===== src/rtl/mips_pkg.sv =====
// Shared definitions for the multicycle MIPS control path.
// Contents: FSM state enum, opcode/funct constants, aluop encoding,
// alucontrol encodings.
package mips_pkg;

    typedef enum logic [3:0] {
        S_FETCH,
        S_DECODE,
        S_MEMADR,
        S_MEMRD,
        S_MEMWB,
        S_MEMWR,
        S_EXECUTE,
        S_ALUWB,
        S_BRANCH,
        S_ADDIEX,
        S_ADDIWB,
        S_JUMP
    } state_t;

    localparam logic [5:0] OP_RTYPE = 6'b000000;
    localparam logic [5:0] OP_LW    = 6'b100011;
    localparam logic [5:0] OP_SW    = 6'b101011;
    localparam logic [5:0] OP_BEQ   = 6'b000100;
    localparam logic [5:0] OP_ADDI  = 6'b001000;
    localparam logic [5:0] OP_J     = 6'b000010;

    localparam logic [5:0] FN_ADD = 6'b100000;
    localparam logic [5:0] FN_SUB = 6'b100010;
    localparam logic [5:0] FN_AND = 6'b100100;
    localparam logic [5:0] FN_OR  = 6'b100101;
    localparam logic [5:0] FN_SLT = 6'b101010;

    typedef enum logic [1:0] {
        ALUOP_ADD   = 2'b00,
        ALUOP_SUB   = 2'b01,
        ALUOP_FUNCT = 2'b10
    } aluop_t;

    localparam logic [2:0] ALUC_AND = 3'b000;
    localparam logic [2:0] ALUC_OR  = 3'b001;
    localparam logic [2:0] ALUC_ADD = 3'b010;
    localparam logic [2:0] ALUC_SUB = 3'b110;
    localparam logic [2:0] ALUC_SLT = 3'b111;

endpackage


===== src/rtl/aludec.sv =====
// ALU decoder: maps (aluop, funct) to the 3-bit ALU control word.
// Ports:
//   aluop       in  2  add / sub / use funct
//   funct       in  6  instr[5:0]
//   alucontrol  out 3  {invert srcb + carry-in, result select}
//   funct_valid out 1  funct is one of the supported R-type operations
module aludec
    import mips_pkg::*;
(
    input  aluop_t      aluop,
    input  logic [5:0]  funct,
    output logic [2:0]  alucontrol,
    output logic        funct_valid
);

    always_comb begin
        funct_valid = 1'b0;
        case (funct)
            FN_ADD, FN_SUB, FN_AND, FN_OR, FN_SLT: funct_valid = 1'b1;
            default:                               funct_valid = 1'b0;
        endcase
    end

    always_comb begin
        alucontrol = ALUC_ADD;
        case (aluop)
            ALUOP_ADD: alucontrol = ALUC_ADD;
            ALUOP_SUB: alucontrol = ALUC_SUB;
            ALUOP_FUNCT: begin
                case (funct)
                    FN_ADD:  alucontrol = ALUC_ADD;
                    FN_SUB:  alucontrol = ALUC_SUB;
                    FN_AND:  alucontrol = ALUC_AND;
                    FN_OR:   alucontrol = ALUC_OR;
                    FN_SLT:  alucontrol = ALUC_SLT;
                    default: alucontrol = ALUC_ADD;
                endcase
            end
            default: alucontrol = ALUC_ADD;
        endcase
    end

endmodule


===== src/rtl/mc_controller.sv =====
// Multicycle MIPS control unit: sequences each instruction through the
// FSM below and drives datapath enables / mux selects.
// Ports:
//   clk, reset (sync, active high), op, funct, zero (ALU flag)
//   alucontrol, alusrca, alusrcb, pcsrc, pcen, iord, memwrite, irwrite,
//   regwrite, regdst, memtoreg, illegal (one-cycle pulse in DECODE)
//
// state   | meaning
// FETCH   | read instruction, PC += 4
// DECODE  | register read, branch target precompute, dispatch
// MEMADR  | lw/sw address = regA + signimm
// MEMRD   | data memory read
// MEMWB   | load data to register file
// MEMWR   | data memory write
// EXECUTE | R-type ALU operation
// ALUWB   | R-type result to rd
// BRANCH  | beq compare, PC <= target if zero
// ADDIEX  | regA + signimm
// ADDIWB  | addi result to rt
// JUMP    | PC <= jump target
module mc_controller
    import mips_pkg::*;
(
    input  logic        clk,
    input  logic        reset,
    input  logic [5:0]  op,
    input  logic [5:0]  funct,
    input  logic        zero,
    output logic [2:0]  alucontrol,
    output logic        alusrca,
    output logic [1:0]  alusrcb,
    output logic [1:0]  pcsrc,
    output logic        pcen,
    output logic        iord,
    output logic        memwrite,
    output logic        irwrite,
    output logic        regwrite,
    output logic        regdst,
    output logic        memtoreg,
    output logic        illegal
);

    state_t state;
    aluop_t aluop;
    logic   pcwrite;
    logic   branch;
    logic   funct_valid;
    logic   op_legal;

    aludec u_aludec (
        .aluop       (aluop),
        .funct       (funct),
        .alucontrol  (alucontrol),
        .funct_valid (funct_valid)
    );

    // R-type legality folds in the funct check so EXECUTE is never
    // entered for an unsupported funct.
    always_comb begin
        op_legal = 1'b0;
        case (op)
            OP_LW, OP_SW, OP_BEQ, OP_ADDI, OP_J: op_legal = 1'b1;
            OP_RTYPE:                            op_legal = funct_valid;
            default:                             op_legal = 1'b0;
        endcase
    end

    always_ff @(posedge clk) begin
        if (reset) begin
            state <= S_FETCH;
        end else begin
            case (state)
                S_FETCH:  state <= S_DECODE;
                S_DECODE: begin
                    if (!op_legal) begin
                        state <= S_FETCH;
                    end else begin
                        case (op)
                            OP_LW, OP_SW: state <= S_MEMADR;
                            OP_RTYPE:     state <= S_EXECUTE;
                            OP_BEQ:       state <= S_BRANCH;
                            OP_ADDI:      state <= S_ADDIEX;
                            OP_J:         state <= S_JUMP;
                            default:      state <= S_FETCH;
                        endcase
                    end
                end
                S_MEMADR:  state <= (op == OP_LW) ? S_MEMRD : S_MEMWR;
                S_MEMRD:   state <= S_MEMWB;
                S_EXECUTE: state <= S_ALUWB;
                S_ADDIEX:  state <= S_ADDIWB;
                default:   state <= S_FETCH;
            endcase
        end
    end

    // Moore decode; reset overrides with FETCH selects and all writes off
    // so an aborted instruction cannot write in the reset cycle.
    always_comb begin
        aluop    = ALUOP_ADD;
        alusrca  = 1'b0;
        alusrcb  = 2'b00;
        pcsrc    = 2'b00;
        pcwrite  = 1'b0;
        branch   = 1'b0;
        iord     = 1'b0;
        memwrite = 1'b0;
        irwrite  = 1'b0;
        regwrite = 1'b0;
        regdst   = 1'b0;
        memtoreg = 1'b0;
        case (state)
            S_FETCH: begin
                irwrite = 1'b1;
                pcwrite = 1'b1;
                alusrcb = 2'b01;
            end
            S_DECODE:  alusrcb = 2'b11;
            S_MEMADR: begin
                alusrca = 1'b1;
                alusrcb = 2'b10;
            end
            S_MEMRD:   iord = 1'b1;
            S_MEMWB: begin
                memtoreg = 1'b1;
                regwrite = 1'b1;
            end
            S_MEMWR: begin
                iord     = 1'b1;
                memwrite = 1'b1;
            end
            S_EXECUTE: begin
                alusrca = 1'b1;
                aluop   = ALUOP_FUNCT;
            end
            S_ALUWB: begin
                regdst   = 1'b1;
                regwrite = 1'b1;
            end
            S_BRANCH: begin
                alusrca = 1'b1;
                aluop   = ALUOP_SUB;
                pcsrc   = 2'b01;
                branch  = 1'b1;
            end
            S_ADDIEX: begin
                alusrca = 1'b1;
                alusrcb = 2'b10;
            end
            S_ADDIWB:  regwrite = 1'b1;
            S_JUMP: begin
                pcsrc   = 2'b10;
                pcwrite = 1'b1;
            end
            default: ;
        endcase
        if (reset) begin
            aluop    = ALUOP_ADD;
            alusrca  = 1'b0;
            alusrcb  = 2'b01;
            pcsrc    = 2'b00;
            pcwrite  = 1'b0;
            branch   = 1'b0;
            iord     = 1'b0;
            memwrite = 1'b0;
            irwrite  = 1'b0;
            regwrite = 1'b0;
            regdst   = 1'b0;
            memtoreg = 1'b0;
        end
    end

    assign pcen    = pcwrite | (branch & zero);
    assign illegal = (state == S_DECODE) && !op_legal && !reset;

endmodule

===== config.mk =====
export PLATFORM = ihp-sg13g2
export DESIGN_NAME = mc_controller
export DESIGN_NICKNAME = d
export VERILOG_FILES = /design/src/rtl/mips_pkg.sv /design/src/rtl/aludec.sv /design/src/rtl/mc_controller.sv
export SDC_FILE = /design/constraint.sdc
export NUM_CORES = 1
export LEC_CHECK = 0
export BUFFER_PORTS_ARGS = -buffer_cell sg13g2_buf_2
export CAP_MARGIN = 0
export CORE_AREA = 17 17 80 83
export DETAILED_ROUTE_END_ITERATION = 8
export DIE_AREA = 0 0 97 100
export SLEW_MARGIN = 10
export SYNTH_ARGS = -nofsm -noshare
export SYNTH_HDL_FRONTEND = slang
export SYNTH_SLANG_ARGS = --single-unit

===== constraint.sdc =====
create_clock -name clk -period 1.88 [get_ports clk]
set_input_delay 0.564 -clock clk [delete_from_list [all_inputs] [get_ports clk]]
set_output_delay 0.564 -clock clk [all_outputs]
set_load 0.05 [all_outputs]

===== ihp-sg13g2_excerpts/config.mk =====
# Excerpt of ihp-sg13g2/config.mk
# A value set with ?= is a default, which the design's own settings replace.
export DONT_USE_CELLS += \
sg13g2_lgcp_1 \
sg13g2_sighold \
sg13g2_slgcp_1 \
sg13g2_dfrbp_2
export MIN_ROUTING_LAYER    ?= Metal2
export MAX_ROUTING_LAYER    ?= Metal5

===== ihp-sg13g2_excerpts/tech.lef =====
# Excerpt of ihp-sg13g2/lef/sg13g2_tech.lef
LAYER Metal2
  TYPE ROUTING ;
  DIRECTION VERTICAL ;
  PITCH 0.48 ;
  WIDTH 0.20 ;
END Metal2
LAYER Metal3
  TYPE ROUTING ;
  DIRECTION HORIZONTAL ;
  PITCH 0.42 ;
  WIDTH 0.20 ;
END Metal3
LAYER Metal4
  TYPE ROUTING ;
  DIRECTION VERTICAL ;
  PITCH 0.48 ;
  WIDTH 0.20 ;
END Metal4
LAYER Metal5
  TYPE ROUTING ;
  DIRECTION HORIZONTAL ;
  PITCH 0.42 ;
  WIDTH 0.20 ;
END Metal5
# Excerpt of ihp-sg13g2/lef/sg13g2_stdcell.lef
SITE CoreSite
  CLASS CORE ;
  SIZE 0.48 BY 3.78 ;
END CoreSite

===== ihp-sg13g2_excerpts/setRC.tcl =====
# Excerpt of ihp-sg13g2/setRC.tcl
# Resistance in kohm and capacitance in pF, per um of wire. Final timing uses extracted values instead.
set_layer_rc -layer Metal2 -resistance 2.53519E-03 -capacitance 1.69121E-04
set_layer_rc -layer Metal3 -resistance 1.54329E-03 -capacitance 1.82832E-04
set_layer_rc -layer Metal4 -resistance 6.31424E-04 -capacitance 1.66454E-04
set_layer_rc -layer Metal5 -resistance 6.84051E-04 -capacitance 8.57431E-05
set_wire_rc -signal -resistance 2.07259E-03 -capacitance 1.73072E-04
set_wire_rc -clock -resistance 2.48603E-03 -capacitance 1.44812E-04

===== ihp-sg13g2_excerpts/cells.lib =====
/* An excerpt, not the whole library; the values are those that the flow read. Cells: for some kinds
   of gate, the type with the most total area after synthesis of run 1. Some cells of the worst
   setup path after synthesis of run 1 are included. Delay tables are given for some arcs of that
   path. Other cells, attributes and tables are omitted. */
/* ihp-sg13g2/lib/sg13g2_stdcell_typ_1p20V_25C.lib */
library (sg13g2_stdcell_typ_1p20V_25C) {
  delay_model : table_lookup;
  capacitive_load_unit (1,pf);
  leakage_power_unit : "1pW";
  time_unit : "1ns";
  voltage_unit : "1V";
  nom_temperature : 25;
  nom_voltage : 1.2;
  operating_conditions (sg13g2_stdcell_typ_1p20V_25C) {
    process : 1;
    temperature : 25;
    voltage : 1.2;
  }
  lu_table_template (TIMING_DELAY_7x7ds1) {
    variable_1 : input_net_transition;
    variable_2 : total_output_net_capacitance;
  }
  cell (sg13g2_a21oi_1) {
    area : 9.072;
    cell_leakage_power : 114.477;
    pin (Y) {
      direction : "output";
      function : "!((A1*A2)+B1)";
    }
    pin (A1) {
      direction : "input";
      capacitance : 0.00301392;
      rise_capacitance : 0.00298592;
      fall_capacitance : 0.00304192;
    }
    pin (A2) {
      direction : "input";
      capacitance : 0.00304949;
      rise_capacitance : 0.00309582;
      fall_capacitance : 0.00300316;
    }
    pin (B1) {
      direction : "input";
      capacitance : 0.00287829;
      rise_capacitance : 0.0029488;
      fall_capacitance : 0.00280779;
    }
  }
  cell (sg13g2_dfrbpq_1) {
    area : 48.9888;
    cell_leakage_power : 510.516;
    pin (Q) {
      direction : "output";
      function : "IQ";
    }
    pin (CLK) {
      direction : "input";
      capacitance : 0.00276968;
      rise_capacitance : 0.00296935;
      fall_capacitance : 0.00253673;
    }
    pin (D) {
      direction : "input";
      capacitance : 0.00141962;
      rise_capacitance : 0.00140953;
      fall_capacitance : 0.00142972;
    }
    pin (RESET_B) {
      direction : "input";
      capacitance : 0.00508666;
      rise_capacitance : 0.00509659;
      fall_capacitance : 0.00507838;
    }
    ff (IQ,IQN) {
      clear : "RESET_B'";
      clocked_on : "CLK";
      next_state : "D";
    }
  }
  cell (sg13g2_nand3_1) {
    area : 9.072;
    pin (Y) {
      direction : "output";
      function : "!(A*B*C)";
      timing () {
        related_pin : "C";
        timing_sense : negative_unate;
        timing_type : combinational;
        cell_fall (TIMING_DELAY_7x7ds1) {
          index_1 ("0.0186, 0.0966, 0.174, 0.3294, 0.6408, 1.263, 2.5074");
          index_2 ("0.001, 0.0234, 0.039, 0.0648, 0.108, 0.18, 0.3");
          values ( \
            "0.0571511, 0.192513, 0.285443, 0.439264, 0.696317, 1.12471, 1.839", \
            "0.0828929, 0.223763, 0.317191, 0.471129, 0.728545, 1.15743, 1.87152", \
            "0.099889, 0.250183, 0.344842, 0.499122, 0.756678, 1.18554, 1.8998", \
            "0.123249, 0.295429, 0.395541, 0.55316, 0.811579, 1.24064, 1.95658", \
            "0.153729, 0.37037, 0.482429, 0.65214, 0.919915, 1.35218, 2.06685", \
            "0.191117, 0.4857, 0.621321, 0.817591, 1.11162, 1.56554, 2.29138", \
            "0.248953, 0.650458, 0.832689, 1.07665, 1.42319, 1.93123, 2.70611" \
          );
        }
      }
    }
    pin (A) {
      direction : "input";
      capacitance : 0.00287977;
      rise_capacitance : 0.00291574;
      fall_capacitance : 0.0028438;
    }
    pin (B) {
      direction : "input";
      capacitance : 0.00300949;
      rise_capacitance : 0.00311491;
      fall_capacitance : 0.00290407;
    }
    pin (C) {
      direction : "input";
      capacitance : 0.00297917;
      rise_capacitance : 0.00310025;
      fall_capacitance : 0.00285809;
    }
  }
  cell (sg13g2_nor2_1) {
    area : 7.2576;
    cell_leakage_power : 82.9235;
    pin (Y) {
      direction : "output";
      function : "!(A+B)";
      timing () {
        related_pin : "B";
        timing_sense : negative_unate;
        timing_type : combinational;
        cell_rise (TIMING_DELAY_7x7ds1) {
          index_1 ("0.0186, 0.0966, 0.174, 0.3294, 0.6408, 1.263, 2.5074");
          index_2 ("0.001, 0.0234, 0.039, 0.0648, 0.108, 0.18, 0.3");
          values ( \
            "0.0354437, 0.167884, 0.257977, 0.406183, 0.654438, 1.06774, 1.75696", \
            "0.0583183, 0.203188, 0.293381, 0.442158, 0.690831, 1.10461, 1.79402", \
            "0.0706742, 0.236449, 0.327929, 0.476635, 0.725244, 1.14, 1.82824", \
            "0.0875366, 0.294866, 0.395804, 0.54924, 0.798443, 1.21217, 1.90141", \
            "0.110238, 0.382659, 0.507416, 0.682432, 0.944948, 1.36212, 2.05097", \
            "0.139966, 0.503209, 0.664244, 0.885028, 1.19355, 1.64636, 2.34522", \
            "0.178398, 0.659607, 0.878351, 1.16965, 1.5666, 2.11326, 2.89652" \
          );
        }
      }
    }
    pin (A) {
      direction : "input";
      capacitance : 0.00304068;
      rise_capacitance : 0.00301218;
      fall_capacitance : 0.00306918;
    }
    pin (B) {
      direction : "input";
      capacitance : 0.00291906;
      rise_capacitance : 0.00299277;
      fall_capacitance : 0.00284534;
    }
  }
  cell (sg13g2_o21ai_1) {
    area : 9.072;
    cell_leakage_power : 126.64;
    pin (Y) {
      direction : "output";
      function : "!((A1+A2)*B1)";
    }
    pin (A1) {
      direction : "input";
      capacitance : 0.00337155;
      rise_capacitance : 0.00346418;
      fall_capacitance : 0.00327892;
    }
    pin (A2) {
      direction : "input";
      capacitance : 0.0033406;
      rise_capacitance : 0.00352754;
      fall_capacitance : 0.00315366;
    }
    pin (B1) {
      direction : "input";
      capacitance : 0.00320963;
      rise_capacitance : 0.00329962;
      fall_capacitance : 0.00311964;
    }
  }
  cell (sg13g2_or2_1) {
    area : 9.072;
    cell_leakage_power : 114.895;
    pin (X) {
      direction : "output";
      function : "(A+B)";
      timing () {
        related_pin : "A";
        timing_sense : positive_unate;
        timing_type : combinational;
        cell_rise (TIMING_DELAY_7x7ds1) {
          index_1 ("0.0186, 0.0966, 0.174, 0.3294, 0.6408, 1.263, 2.5074");
          index_2 ("0.001, 0.0234, 0.039, 0.0648, 0.108, 0.18, 0.3");
          values ( \
            "0.0563667, 0.122341, 0.165774, 0.237463, 0.357008, 0.555979, 0.887581", \
            "0.0935304, 0.160028, 0.203514, 0.275138, 0.394738, 0.594669, 0.925671", \
            "0.117497, 0.184864, 0.228309, 0.299867, 0.419418, 0.618627, 0.95038", \
            "0.152188, 0.221451, 0.264793, 0.336617, 0.45612, 0.655116, 0.987167", \
            "0.198737, 0.275622, 0.318411, 0.389313, 0.508599, 0.707384, 1.03908", \
            "0.261431, 0.350174, 0.393657, 0.464476, 0.583084, 0.781821, 1.1128", \
            "0.339497, 0.449747, 0.495955, 0.566761, 0.686559, 0.884863, 1.21571" \
          );
        }
      }
    }
    pin (A) {
      direction : "input";
      capacitance : 0.00246875;
      rise_capacitance : 0.0024593;
      fall_capacitance : 0.00247819;
    }
    pin (B) {
      direction : "input";
      capacitance : 0.00229712;
      rise_capacitance : 0.00234896;
      fall_capacitance : 0.00224527;
    }
  }
}

# ---- The excerpt's cells in the synthesized netlist of run 1
# lib_cell count total_area_um2
set synth_cell_usage {}
lappend synth_cell_usage {dfrbpq_1 4 196.0}
lappend synth_cell_usage {nor2_1 14 101.6}
lappend synth_cell_usage {o21ai_1 5 45.4}
lappend synth_cell_usage {or2_1 5 45.4}
lappend synth_cell_usage {a21oi_1 4 36.3}
lappend synth_cell_usage {nand3_1 1 9.1}
lappend synth_cell_usage {{other types (25)} 57 627.7}
lappend synth_cell_usage {{all cells} 90 1061.4}

# ---- Worst setup path after synthesis of run 1, arc by arc
# No wires, ideal clock.
dict set report synth_launch {
  path_kind {input to output}
  port_arrival_ns 0.5640
}
# lib_cell arc edge_in_out input_slew_ns fanout load_cap_pF cell_delay_ns t_out_ns
set synth_path_arcs {}
lappend synth_path_arcs {inv_1 A->Y fall->rise 0.0000 5 0.0153 0.0536 0.6176}
lappend synth_path_arcs {nand3_1 C->Y rise->fall 0.0662 2 0.0057 0.1019 0.7195}
lappend synth_path_arcs {nor2_1 B->Y fall->rise 0.0852 2 0.0525 0.3658 1.0853}
lappend synth_path_arcs {or2_1 A->X rise->rise 0.4409 1 0.0500 0.3145 1.3998}
dict set report synth_path_end {
  t_arrival_ns 1.3998
  required_time_ns 1.3160
  path_slack_ns -0.0838
}

==> results of run 1 <==
==> metal layers <==
metal   global-route usage (%)  vias up
Metal1                       -      409
Metal2                    11.2      332
Metal3                    7.22        9
Metal4                       0        0
Metal5                       0        -
==> cells in the mapped netlist, types with 2 or more instances <==
cell type and count:
sg13g2_nand3b_1 2, sg13g2_o21ai_1 5, sg13g2_a21oi_1 4, sg13g2_nor2b_1 4, sg13g2_and2_1 2, sg13g2_dfrbpq_1 4
sg13g2_inv_1 4, sg13g2_nor4_2 2, sg13g2_xnor2_1 2, sg13g2_nand2b_1 4, sg13g2_nor2_1 14, sg13g2_or2_1 5
sg13g2_nand2_1 5, sg13g2_nor3_1 8, sg13g2_mux2_1 2, sg13g2_nand4_1 2, sg13g2_nor4_1 7
==> path summary, 6_finish.rpt <==
kind         cells after the start                start                  end
max                              7             funct[2]              illegal
min reg2reg                      2  state[1]$_SDFF_PP0_  state[2]$_SDFF_PP0_
max reg2reg                      6  state[3]$_SDFF_PP0_  state[1]$_SDFF_PP0_
min                              2  state[1]$_SDFF_PP0_  state[2]$_SDFF_PP0_
==> cells by family (layout without fill, tap and decap cells) <==
logic type / after synthesis / after routing
buffers and inverters: 8 / 51
AOI/OAI and AO/OA: 12 / 12
muxes: 2 / 2
other: 1 / 4
xor gates and xnor gates: 3 / 3
DFF: 4 / 4
and+or+nand+nor: 60 / 60
==> timing repair <==
action | CTS | global route
setup buffers | 0 | 0
gates resized for setup | 1 | 0
endpoints found under the setup margin | 1 | 2
==> final cells by class <==
cell class                 instances  area [um^2]  share of cell area (%)
inverter                           5         39.9                    2.75
multi-input combinational         77          786                    54.1
clock buffer                       3         27.2                    1.88
tie                                4         29.0                    2.00
sequential                         4          196                    13.5
timing repair buffer              43          374                    25.7
==> per-stage QoR <==
stage | util, % | std cells | TNS [ns]
2_1_floorplan | - | 93 | 0
3_3_place_gp | 37.6 | 133 | -0.00733
3_5_place_dp | 37.6 | 133 | -0.0307
4_1_cts | 38.5 | 136 | -0.000639
5_1_grt | 38.5 | 136 | -0.0485
6_report | 38.5 | 136 | -0.000109
==> power groups by stage <==
stage | logic, mW | registers, mW | clock network [mW]
5_1_grt | 0.0750 | 0.119 | 0.0576
6_report | 0.0689 | 0.118 | 0.0526
2_1_floorplan | 0.0375 | 0.120 | 0
3_3_place_gp | 0.0671 | 0.119 | 0
3_5_place_dp | 0.0678 | 0.119 | 0
4_1_cts | 0.0686 | 0.118 | 0.0547
==> worst max-delay path, delay by kind of cell <==
| family | cells | cell delay, ns |
|---|---|---|
| muxes | 1 | 0.15 |
| and+or+nand+nor | 3 | 0.36 |
| AOI/OAI and AO/OA | 1 | 0.08 |
| buffers and inverters | 2 | 0.16 |
==> layout by cell type (no fill, tap or decap), types with 4 or more instances in the layout <==
cell	netlist	final
sg13g2_nor4_1	7	7
sg13g2_nand2_1	5	5
sg13g2_nor3_1	8	8
sg13g2_dfrbpq_1	4	4
sg13g2_nor2b_1	4	4
sg13g2_tiehi	1	4
sg13g2_buf_1	1	12
sg13g2_or2_1	5	5
sg13g2_buf_2	1	33
sg13g2_nor2_1	14	12
sg13g2_a21oi_1	4	4
sg13g2_o21ai_1	5	5
sg13g2_nand2b_1	4	4
sg13g2_inv_1	4	4
==> impl_metrics.ini, run 1 <==
[status]
outcome = finished, violations left
violations_in_the_final_reports = setup timing

[synth]
yosys.cell_types.count = 31
ys_seq_elements = 4
synth_simple_gate_area_share_pct = 54.5
leading_cell_types_by_total_area_after_synthesis = sg13g2_dfrbpq_1 (18%), sg13g2_nor2_1 (9.6%), sg13g2_nor4_1 (7.2%)
synth.avg_cell_area_um2 = 11.8
synth_sequential_area_ratio_pct = 18.5
synthesis.area_um2 = 1060
synthDominantCellAreaShare_pct = 18.5
netlist_instances = 90
postSynth.topFlopCell = sg13g2_dfrbpq_1
post_synth_xor_area_fraction_pct = 4.10
synth_top_area_cell = sg13g2_dfrbpq_1
number_of_warning_messages_in_the_yosys_log = 1
synth_mux_area_share_pct = 3.42
synthesized_area_fraction_occupied_by_ao_oa_aoi_and_oai_cells_pct = 11.3
combinational_family_with_the_most_area_after_synthesis = simple AND/OR/NAND/NOR gates

[floorplan]
die_area_um2 = 9700
dieWidth_um = 97
initial_utilization_pct = 28.1
core-area_um2 = 3770
dieHeight_um = 100
ios = 31
floorplan.tapcells = 0
num_rows = 16

[clocking]
insertion_delay_ns = 0.14
worst_setup_hold_path_clk_slew_ns = 0.03
ctsHtreeMaxLevel = 1
cts-root-to-sink-buffers = 2
cts_inserted_buffers = 3
cts.sinks = 4
cts_tree = built
cts-root-buf = sg13g2_buf_2
holdBufCountCts = 0

[global_route]
grt.overflow.total = 0
maximum_number_of_pins_on_one_net_before_global_route_repair = 9
antenna_found_initial = 0
first_global_vias = 800
wire_length_of_the_first_global_routing_pass_um = 4820
grt_util_all_layers_pct = 4.46

[power]
power.switching_fraction_pct = 26.2
comb_power_share_pct = 28.7
power.total_mw = 0.240
share_clk_of_total_power_pct = 21.9
power_per_cell_area_nw_per_um2 = 165
cellInternalPower_mw = 0.177
p_seq_share_pct = 49.3
p_leak_nw = 146
net-switching-power_mw = 0.0628
ir_worst_vdd_mv = 0.437

[setup_path]
critPathSlowestCell = sg13g2_or4_1
crit_path_start_kind = primary input
worst-setup-path-type = primary input to primary output
rrSetupSlack_ns = 0.72
worst_ep_arrival_time_ns = 1.32
critPathMaxFanout = 2
max_stage_delay_ns = 0.17
timing.critical_path.to_type = primary output
required_ns = 1.32
cell_by_cell_trace_of_the_critical_path = buf_2 > mux2_1 > or4_1 > nor4_2 > o21ai_1 > and2_1 > buf_4

[sta]
fin_worst_skew_ns = 0.00233
worst_slew_pin_slew_ns = 0.266
hold_slack_ns = 0.385
finalSetupViolCount = 1
period_share_pct = 100
max_fanout_violation_count = 0
rsz0062_at_grt = true
setup_ws_ns = -0.000109
final_period_minus_worst_setup_slack_ns = 1.88
final_hold_viol_count = 0
final-max-slew-violation-count = 0
maxClockFrequency_mhz = 532
timing.slew.headroom_pct = 89.4

[layout]
antenna_cells = 0
largest_register_ff_count = 4
fillCellCount = 280
design.final.nets = 153
drive_gt1_share_pct = 29.4
syn2layout_area_growth_pct = 36.8
design_area_um2 = 1450
registers.top_by_ff_count = state
top_regs = state x4

[placement]
io_buffers = 30
post_dp_cell_area_um2 = 1420
place.gp.congestion = 0.561
place_worst_setup_slack_ns = -0.0307
dp_hpwl_um = 2450

[drt]
drt_wl_total_um = 2880
post_drt_via_cell_ratio = 5.51
detailroute.via_count = 750
wl_metal4_um = 22
wl_per_cell_um = 21.2
routed-wl-metal3_um = 1400
drt_iter0_markers = 65
metal2Wirelength_um = 1460
dr.max_layer_used = Metal4
drt-pass1-iter-count = 4
drc = 0
route.antenna.remaining_nets = 0

[job]
max_cap_violations = 0

[min_path]
worst_min_delay_path_class = flop to flop
(Power assumes the default switching activity.)
==> run 2, diff against run 1 <==
- PLACE_DENSITY: unset -> 0.57
==> impl_metrics.ini, run 2 (synthesis gave the netlist of run 1 again) <==
[placement]
place.gp.congestion = 0.542
dp_hpwl_um = 2490
io_buffers = 30

[layout]
antenna_cells = 0
design.final.nets = 151
mostFrequentLayoutCells = sg13g2_buf_2 (32), sg13g2_nor2_1 (12), sg13g2_buf_1 (11), sg13g2_nor4_1 (7), sg13g2_nor3_1 (7)
syn2layout_area_growth_pct = 35.9
largest_register_ff_count = 4
registers.top_by_ff_count = state
fillCellCount = 262
drive_gt1_share_pct = 29.9
top_regs = state x4
final_common_cell = sg13g2_buf_2

[floorplan]
floorplan.tapcells = 0
dieWidth_um = 97
initial_utilization_pct = 28.1
core-area_um2 = 3770
num_rows = 16
ios = 31
dieHeight_um = 100
die_area_um2 = 9700

[sta]
max_fanout_violation_count = 0
final_hold_viol_count = 0
final_period_minus_worst_setup_slack_ns = 1.88
setup-tns-final_ns = -0.00107
final-max-slew-violation-count = 0
period_share_pct = 100
maxClockFrequency_mhz = 532
worst_slew_pin_slew_ns = 0.243
fin_worst_skew_ns = 0.000235
rsz0062_at_grt = true
timing.slew.headroom_pct = 90.3
finalSetupViolCount = 1
setup_ws_ns = -0.00107

[power]
power.total_mw = 0.241
p_leak_nw = 148
power_per_cell_area_nw_per_um2 = 167
ir_worst_vdd_mv = 0.488

[setup_path]
critPathMaxFanout = 2
worst_ep_arrival_time_ns = 1.32
timing.critical_path.to_type = primary output
required_ns = 1.32
worst-setup-path-type = primary input to primary output
rrSetupSlack_ns = 0.88
crit_path_start_kind = primary input

[drt]
post_drt_via_cell_ratio = 5.56
drt_iter0_markers = 27
route.antenna.remaining_nets = 0
drt-pass1-iter-count = 4
drc = 0
drt_wl_total_um = 2970
detailroute.via_count = 745
wl_per_cell_um = 22.2

[clocking]
holdBufCountCts = 0
ctsHtreeMaxLevel = 1
cts-root-buf = sg13g2_buf_2
cts-root-to-sink-buffers = 2
postCtsSetupRepairBufs = 0
cts_tree = built
insertion_delay_ns = 0.14
worst_setup_hold_path_clk_slew_ns = 0.03
cts_inserted_buffers = 3
cts.sinks = 4

[job]
max_cap_violations = 0

[status]
violations_in_the_final_reports = setup timing
outcome = finished, violations left

[global_route]
grt.overflow.total = 0
grt_util_all_layers_pct = 4.46
first_global_vias = 733
maximum_number_of_pins_on_one_net_before_global_route_repair = 9
antenna_found_initial = 0
wire_length_of_the_first_global_routing_pass_um = 4720

[min_path]
worst_min_delay_path_class = flop to flop
-- run 2: cell types whose count changed in the layout (fill, tap and decap cells not counted), sizes merged --
cell  previous run  this run
buf             46        44
-- run 2: path summary, 6_finish.rpt --
kind	end	depth (start not counted)	startpoint
max	illegal	7	funct[2]
max reg2reg	state[1]$_SDFF_PP0_	5	state[3]$_SDFF_PP0_
min	state[0]$_SDFF_PP0_	2	state[1]$_SDFF_PP0_
min reg2reg	state[0]$_SDFF_PP0_	2	state[1]$_SDFF_PP0_
-- run 2: worst max-delay path, cell delays in order --
cell            delay [ns]
sg13g2_buf_2          0.06
sg13g2_mux2_1         0.15
sg13g2_or4_1          0.17
sg13g2_nor4_2         0.11
sg13g2_o21ai_1        0.08
sg13g2_and2_1         0.08
sg13g2_buf_4          0.10
-- run 2: routing by layer --
layer   track usage [%]  up-vias  share of wire, %  wire (um)
Metal5                0        -                 0          0
Metal4                0        0               1.2         36
Metal3             6.57        8                44       1300
Metal2             12.1      333                55       1640
Metal1                -      404                 -          -
-- run 2: final cells by class --
| cell class | count | area [um^2] | share of cell area (%) |
|---|---|---|---|
| tie | 4 | 29.0 | 2.01 |
| inverter | 5 | 39.9 | 2.77 |
| multi-input combinational | 77 | 793 | 55.0 |
| sequential | 4 | 196 | 13.6 |
| timing repair buffer | 41 | 357 | 24.8 |
| clock buffer | 3 | 27.2 | 1.89 |
-- run 2: through the flow --
step,hold WS [ns],cells,setup WS [ns],instance area (um^2),utilization (%)
global route,0.411,134,-0.0643,1440,38.2
floorplan,0.334,93,0.0683,1090,-
finish,0.385,134,-0.00107,1440,38.2
global placement,0.380,131,-0.00765,1400,37.2
CTS,0.390,134,-0.00515,1440,38.0
detailed placement,0.380,131,-0.0343,1400,37.2
-- run 2: repair_timing --
item / 4_1_cts / 5_1_grt
cloned: 0 / 0
hold endpoints to repair: 0 / 0
resized for setup: 1 / 1
pin swaps: 0 / 0
endpoints found under the setup margin: 1 / 2
-- run 2: power breakdown --
part	total [mW]	switching (mW)	internal, mW
clock network	0.0535	0.0222	0.0311
logic	0.0674	0.0395	0.0279
registers	0.120	0.00255	0.117
total	0.241	0.0643	0.176
==> run 3, diff against run 2 <==
- PLACE_DENSITY: 0.57 -> 0.59
- SYNTH_HIERARCHICAL: unset -> 1
==> impl_metrics.ini, run 3 <==
[synth]
synthesis.area_um2 = 1140
ys_seq_elements = 4
yosys.cell_types.count = 32
synth_sequential_area_ratio_pct = 17.1
postSynth.topFlopCell = sg13g2_dfrbpq_1
netlist_instances = 97
number_of_warning_messages_in_the_yosys_log = 4
yosys.cell_count.top_type = sg13g2_nor2_1
synthDominantCellAreaShare_pct = 17.1
leading_cell_types_by_total_area_after_synthesis = sg13g2_dfrbpq_1 (17%), sg13g2_nor2_1 (8.3%), sg13g2_o21ai_1 (6.3%)
synth.avg_cell_area_um2 = 11.8
synth_top_area_cell = sg13g2_dfrbpq_1
synth_cell_count_leaders = sg13g2_nor2_1 (13), sg13g2_o21ai_1 (8), sg13g2_a21oi_1 (7), sg13g2_nand2_1 (6), sg13g2_nand3_1 (6)

[sta]
maxClockFrequency_mhz = 510
final_hold_viol_count = 0
worst_slew_pin_slew_ns = 0.187
timing.slew.headroom_pct = 92.5
rsz0062_at_grt = true
setup_ws_ns = -0.0797
max_fanout_violation_count = 0
final-max-slew-violation-count = 0
period_share_pct = 104
finalSetupViolCount = 1
final_period_minus_worst_setup_slack_ns = 1.96
fin_worst_skew_ns = 0.000609

[power]
share_clk_of_total_power_pct = 21.1
p_seq_share_pct = 49.3
ir_worst_vdd_mv = 0.408
power.total_mw = 0.241
p_leak_nw = 144
cellInternalPower_mw = 0.177
power_per_cell_area_nw_per_um2 = 157
net-switching-power_mw = 0.0636
comb_power_share_pct = 29.6
power.switching_fraction_pct = 26.4

[layout]
design_area_um2 = 1540
stdcell_count = 142
drive_gt1_share_pct = 37.3
antenna_cells = 0
mostFrequentLayoutCells = sg13g2_buf_2 (33), sg13g2_buf_1 (14), sg13g2_nor2_1 (12), sg13g2_o21ai_1 (8)
largest_register_ff_count = 4
syn2layout_area_growth_pct = 34.4
final_common_cell = sg13g2_buf_2
registers.top_by_ff_count = state
top_regs = state x4
design.final.nets = 159

[drt]
wl_per_cell_um = 20.2
drt_iter0_markers = 45
detailroute.via_count = 771
route.antenna.remaining_nets = 0
drt_wl_total_um = 2870
post_drt_via_cell_ratio = 5.43
drc = 0
drt-pass1-iter-count = 4

[job]
max_cap_violations = 0

[placement]
post_dp_cell_area_um2 = 1500
dp_hpwl_um = 2410
place.detailed.instances = 139
place_worst_setup_slack_ns = -0.0981
io_buffers = 30
place.gp.congestion = 0.521

[global_route]
antenna_found_initial = 0
grt.overflow.total = 0
grt_util_all_layers_pct = 4.40
first_global_vias = 804
wire_length_of_the_first_global_routing_pass_um = 4720
maximum_number_of_pins_on_one_net_before_global_route_repair = 9

[setup_path]
worst-setup-path-type = primary input to primary output
worst_ep_arrival_time_ns = 1.40
cell_by_cell_trace_of_the_critical_path = buf_2 > nor2b_1 > a21oi_1 > and3_1 > or2_2 > nand3_1 > nand3_1 > nor4_2 > buf_4
required_ns = 1.32
critPathMaxFanout = 2
max_stage_delay_ns = 0.16
worst_r2r_path_depth = 5
critical_path.n_buffers_inverters = 2
timing.critical_path.to_type = primary output
critPathTopFamily = simple AND/OR/NAND/NOR gates
crit_path_start_kind = primary input
critPathSlowestCell = sg13g2_buf_4
worst_path_most_repeated_cell = sg13g2_nand3_1
critical_path_cell_count = 9

[floorplan]
num_rows = 16
floorplan.tapcells = 0
die_area_um2 = 9700
dieWidth_um = 97
core-area_um2 = 3770
initial_utilization_pct = 30.3
dieHeight_um = 100
ios = 31

[clocking]
cts_inserted_buffers = 3
cts.sinks = 4
postCtsSetupRepairBufs = 0
cts_tree = built
insertion_delay_ns = 0.13
cts-root-to-sink-buffers = 2
cts.repair.resized = 1
cts-root-buf = sg13g2_buf_2
ctsHtreeMaxLevel = 1
holdBufCountCts = 0
worst_setup_hold_path_clk_slew_ns = 0.03

[status]
outcome = finished, violations left
violations_in_the_final_reports = setup timing

[min_path]
worst_min_delay_path_class = flop to flop
min_delay_path_depth = 2
-- run 3: worst paths after layout --
kind / start / endpoint / slack [ns]
min reg2reg: state[0]$_SDFF_PP0_ / state[2]$_SDFF_PP0_ / 0.34
min: state[0]$_SDFF_PP0_ / state[2]$_SDFF_PP0_ / 0.34
max reg2reg: state[1]$_SDFF_PP0_ / state[1]$_SDFF_PP0_ / 0.81
max: funct[3] / illegal / -0.08
-- run 3: kinds of logic after synthesis --
family	count (synthesis)	share of synthesized area, %
simple gates	62	54.9
compound gates	17	14.1
xor+xnor	3	3.81
buf+inv	10	9.37
other cells	1	0.635
flops	4	17.1
-- run 3: power groups by stage --
| stage | Combinational [mW] | Sequential (mW) | Clock, mW |
|---|---|---|---|
| finish | 0.0712 | 0.119 | 0.0508 |
| CTS | 0.0712 | 0.119 | 0.0527 |
| global route | 0.0773 | 0.119 | 0.0599 |
| floorplan | 0.0478 | 0.119 | 0 |
| detailed placement | 0.0703 | 0.120 | 0 |
| global placement | 0.0689 | 0.120 | 0 |
-- run 3: layout make-up --
class | count | area, um^2
Clock buffer | 3 | 27.2
Timing Repair Buffer | 45 | 388
Fill cell | 265 | 2240
Sequential cell | 4 | 196
Tie cell | 4 | 29.0
Multi-Input combinational cell | 82 | 856
Inverter | 4 | 39.9
-- run 3: worst register-to-register path, stage by stage (launching register included) --
cell and delay [ns]:
sg13g2_dfrbpq_1 0.23, sg13g2_buf_1 0.16, sg13g2_nand2b_2 0.20, sg13g2_nor4_2 0.16, sg13g2_a221oi_1 0.10, sg13g2_nor2_1 0.09
-- run 3: layer usage --
metal | track usage [%] | wire [um] | up-vias
Metal2 | 11.2 | 1490 | 332
Metal1 | - | - | 420
Metal4 | 0 | 22 | 3
Metal5 | 0 | 6 | -
Metal3 | 7.03 | 1350 | 16
-- run 3: metrics by stage --
step,setup TNS [ns],utilization (%),hold WS [ns]
finish,-0.0797,40.7,0.344
global route,-0.174,40.7,0.398
CTS,-0.0922,40.7,0.343
detailed placement,-0.0981,39.9,0.336
global placement,-0.0451,39.9,0.340
floorplan,-0.0788,-,0.373
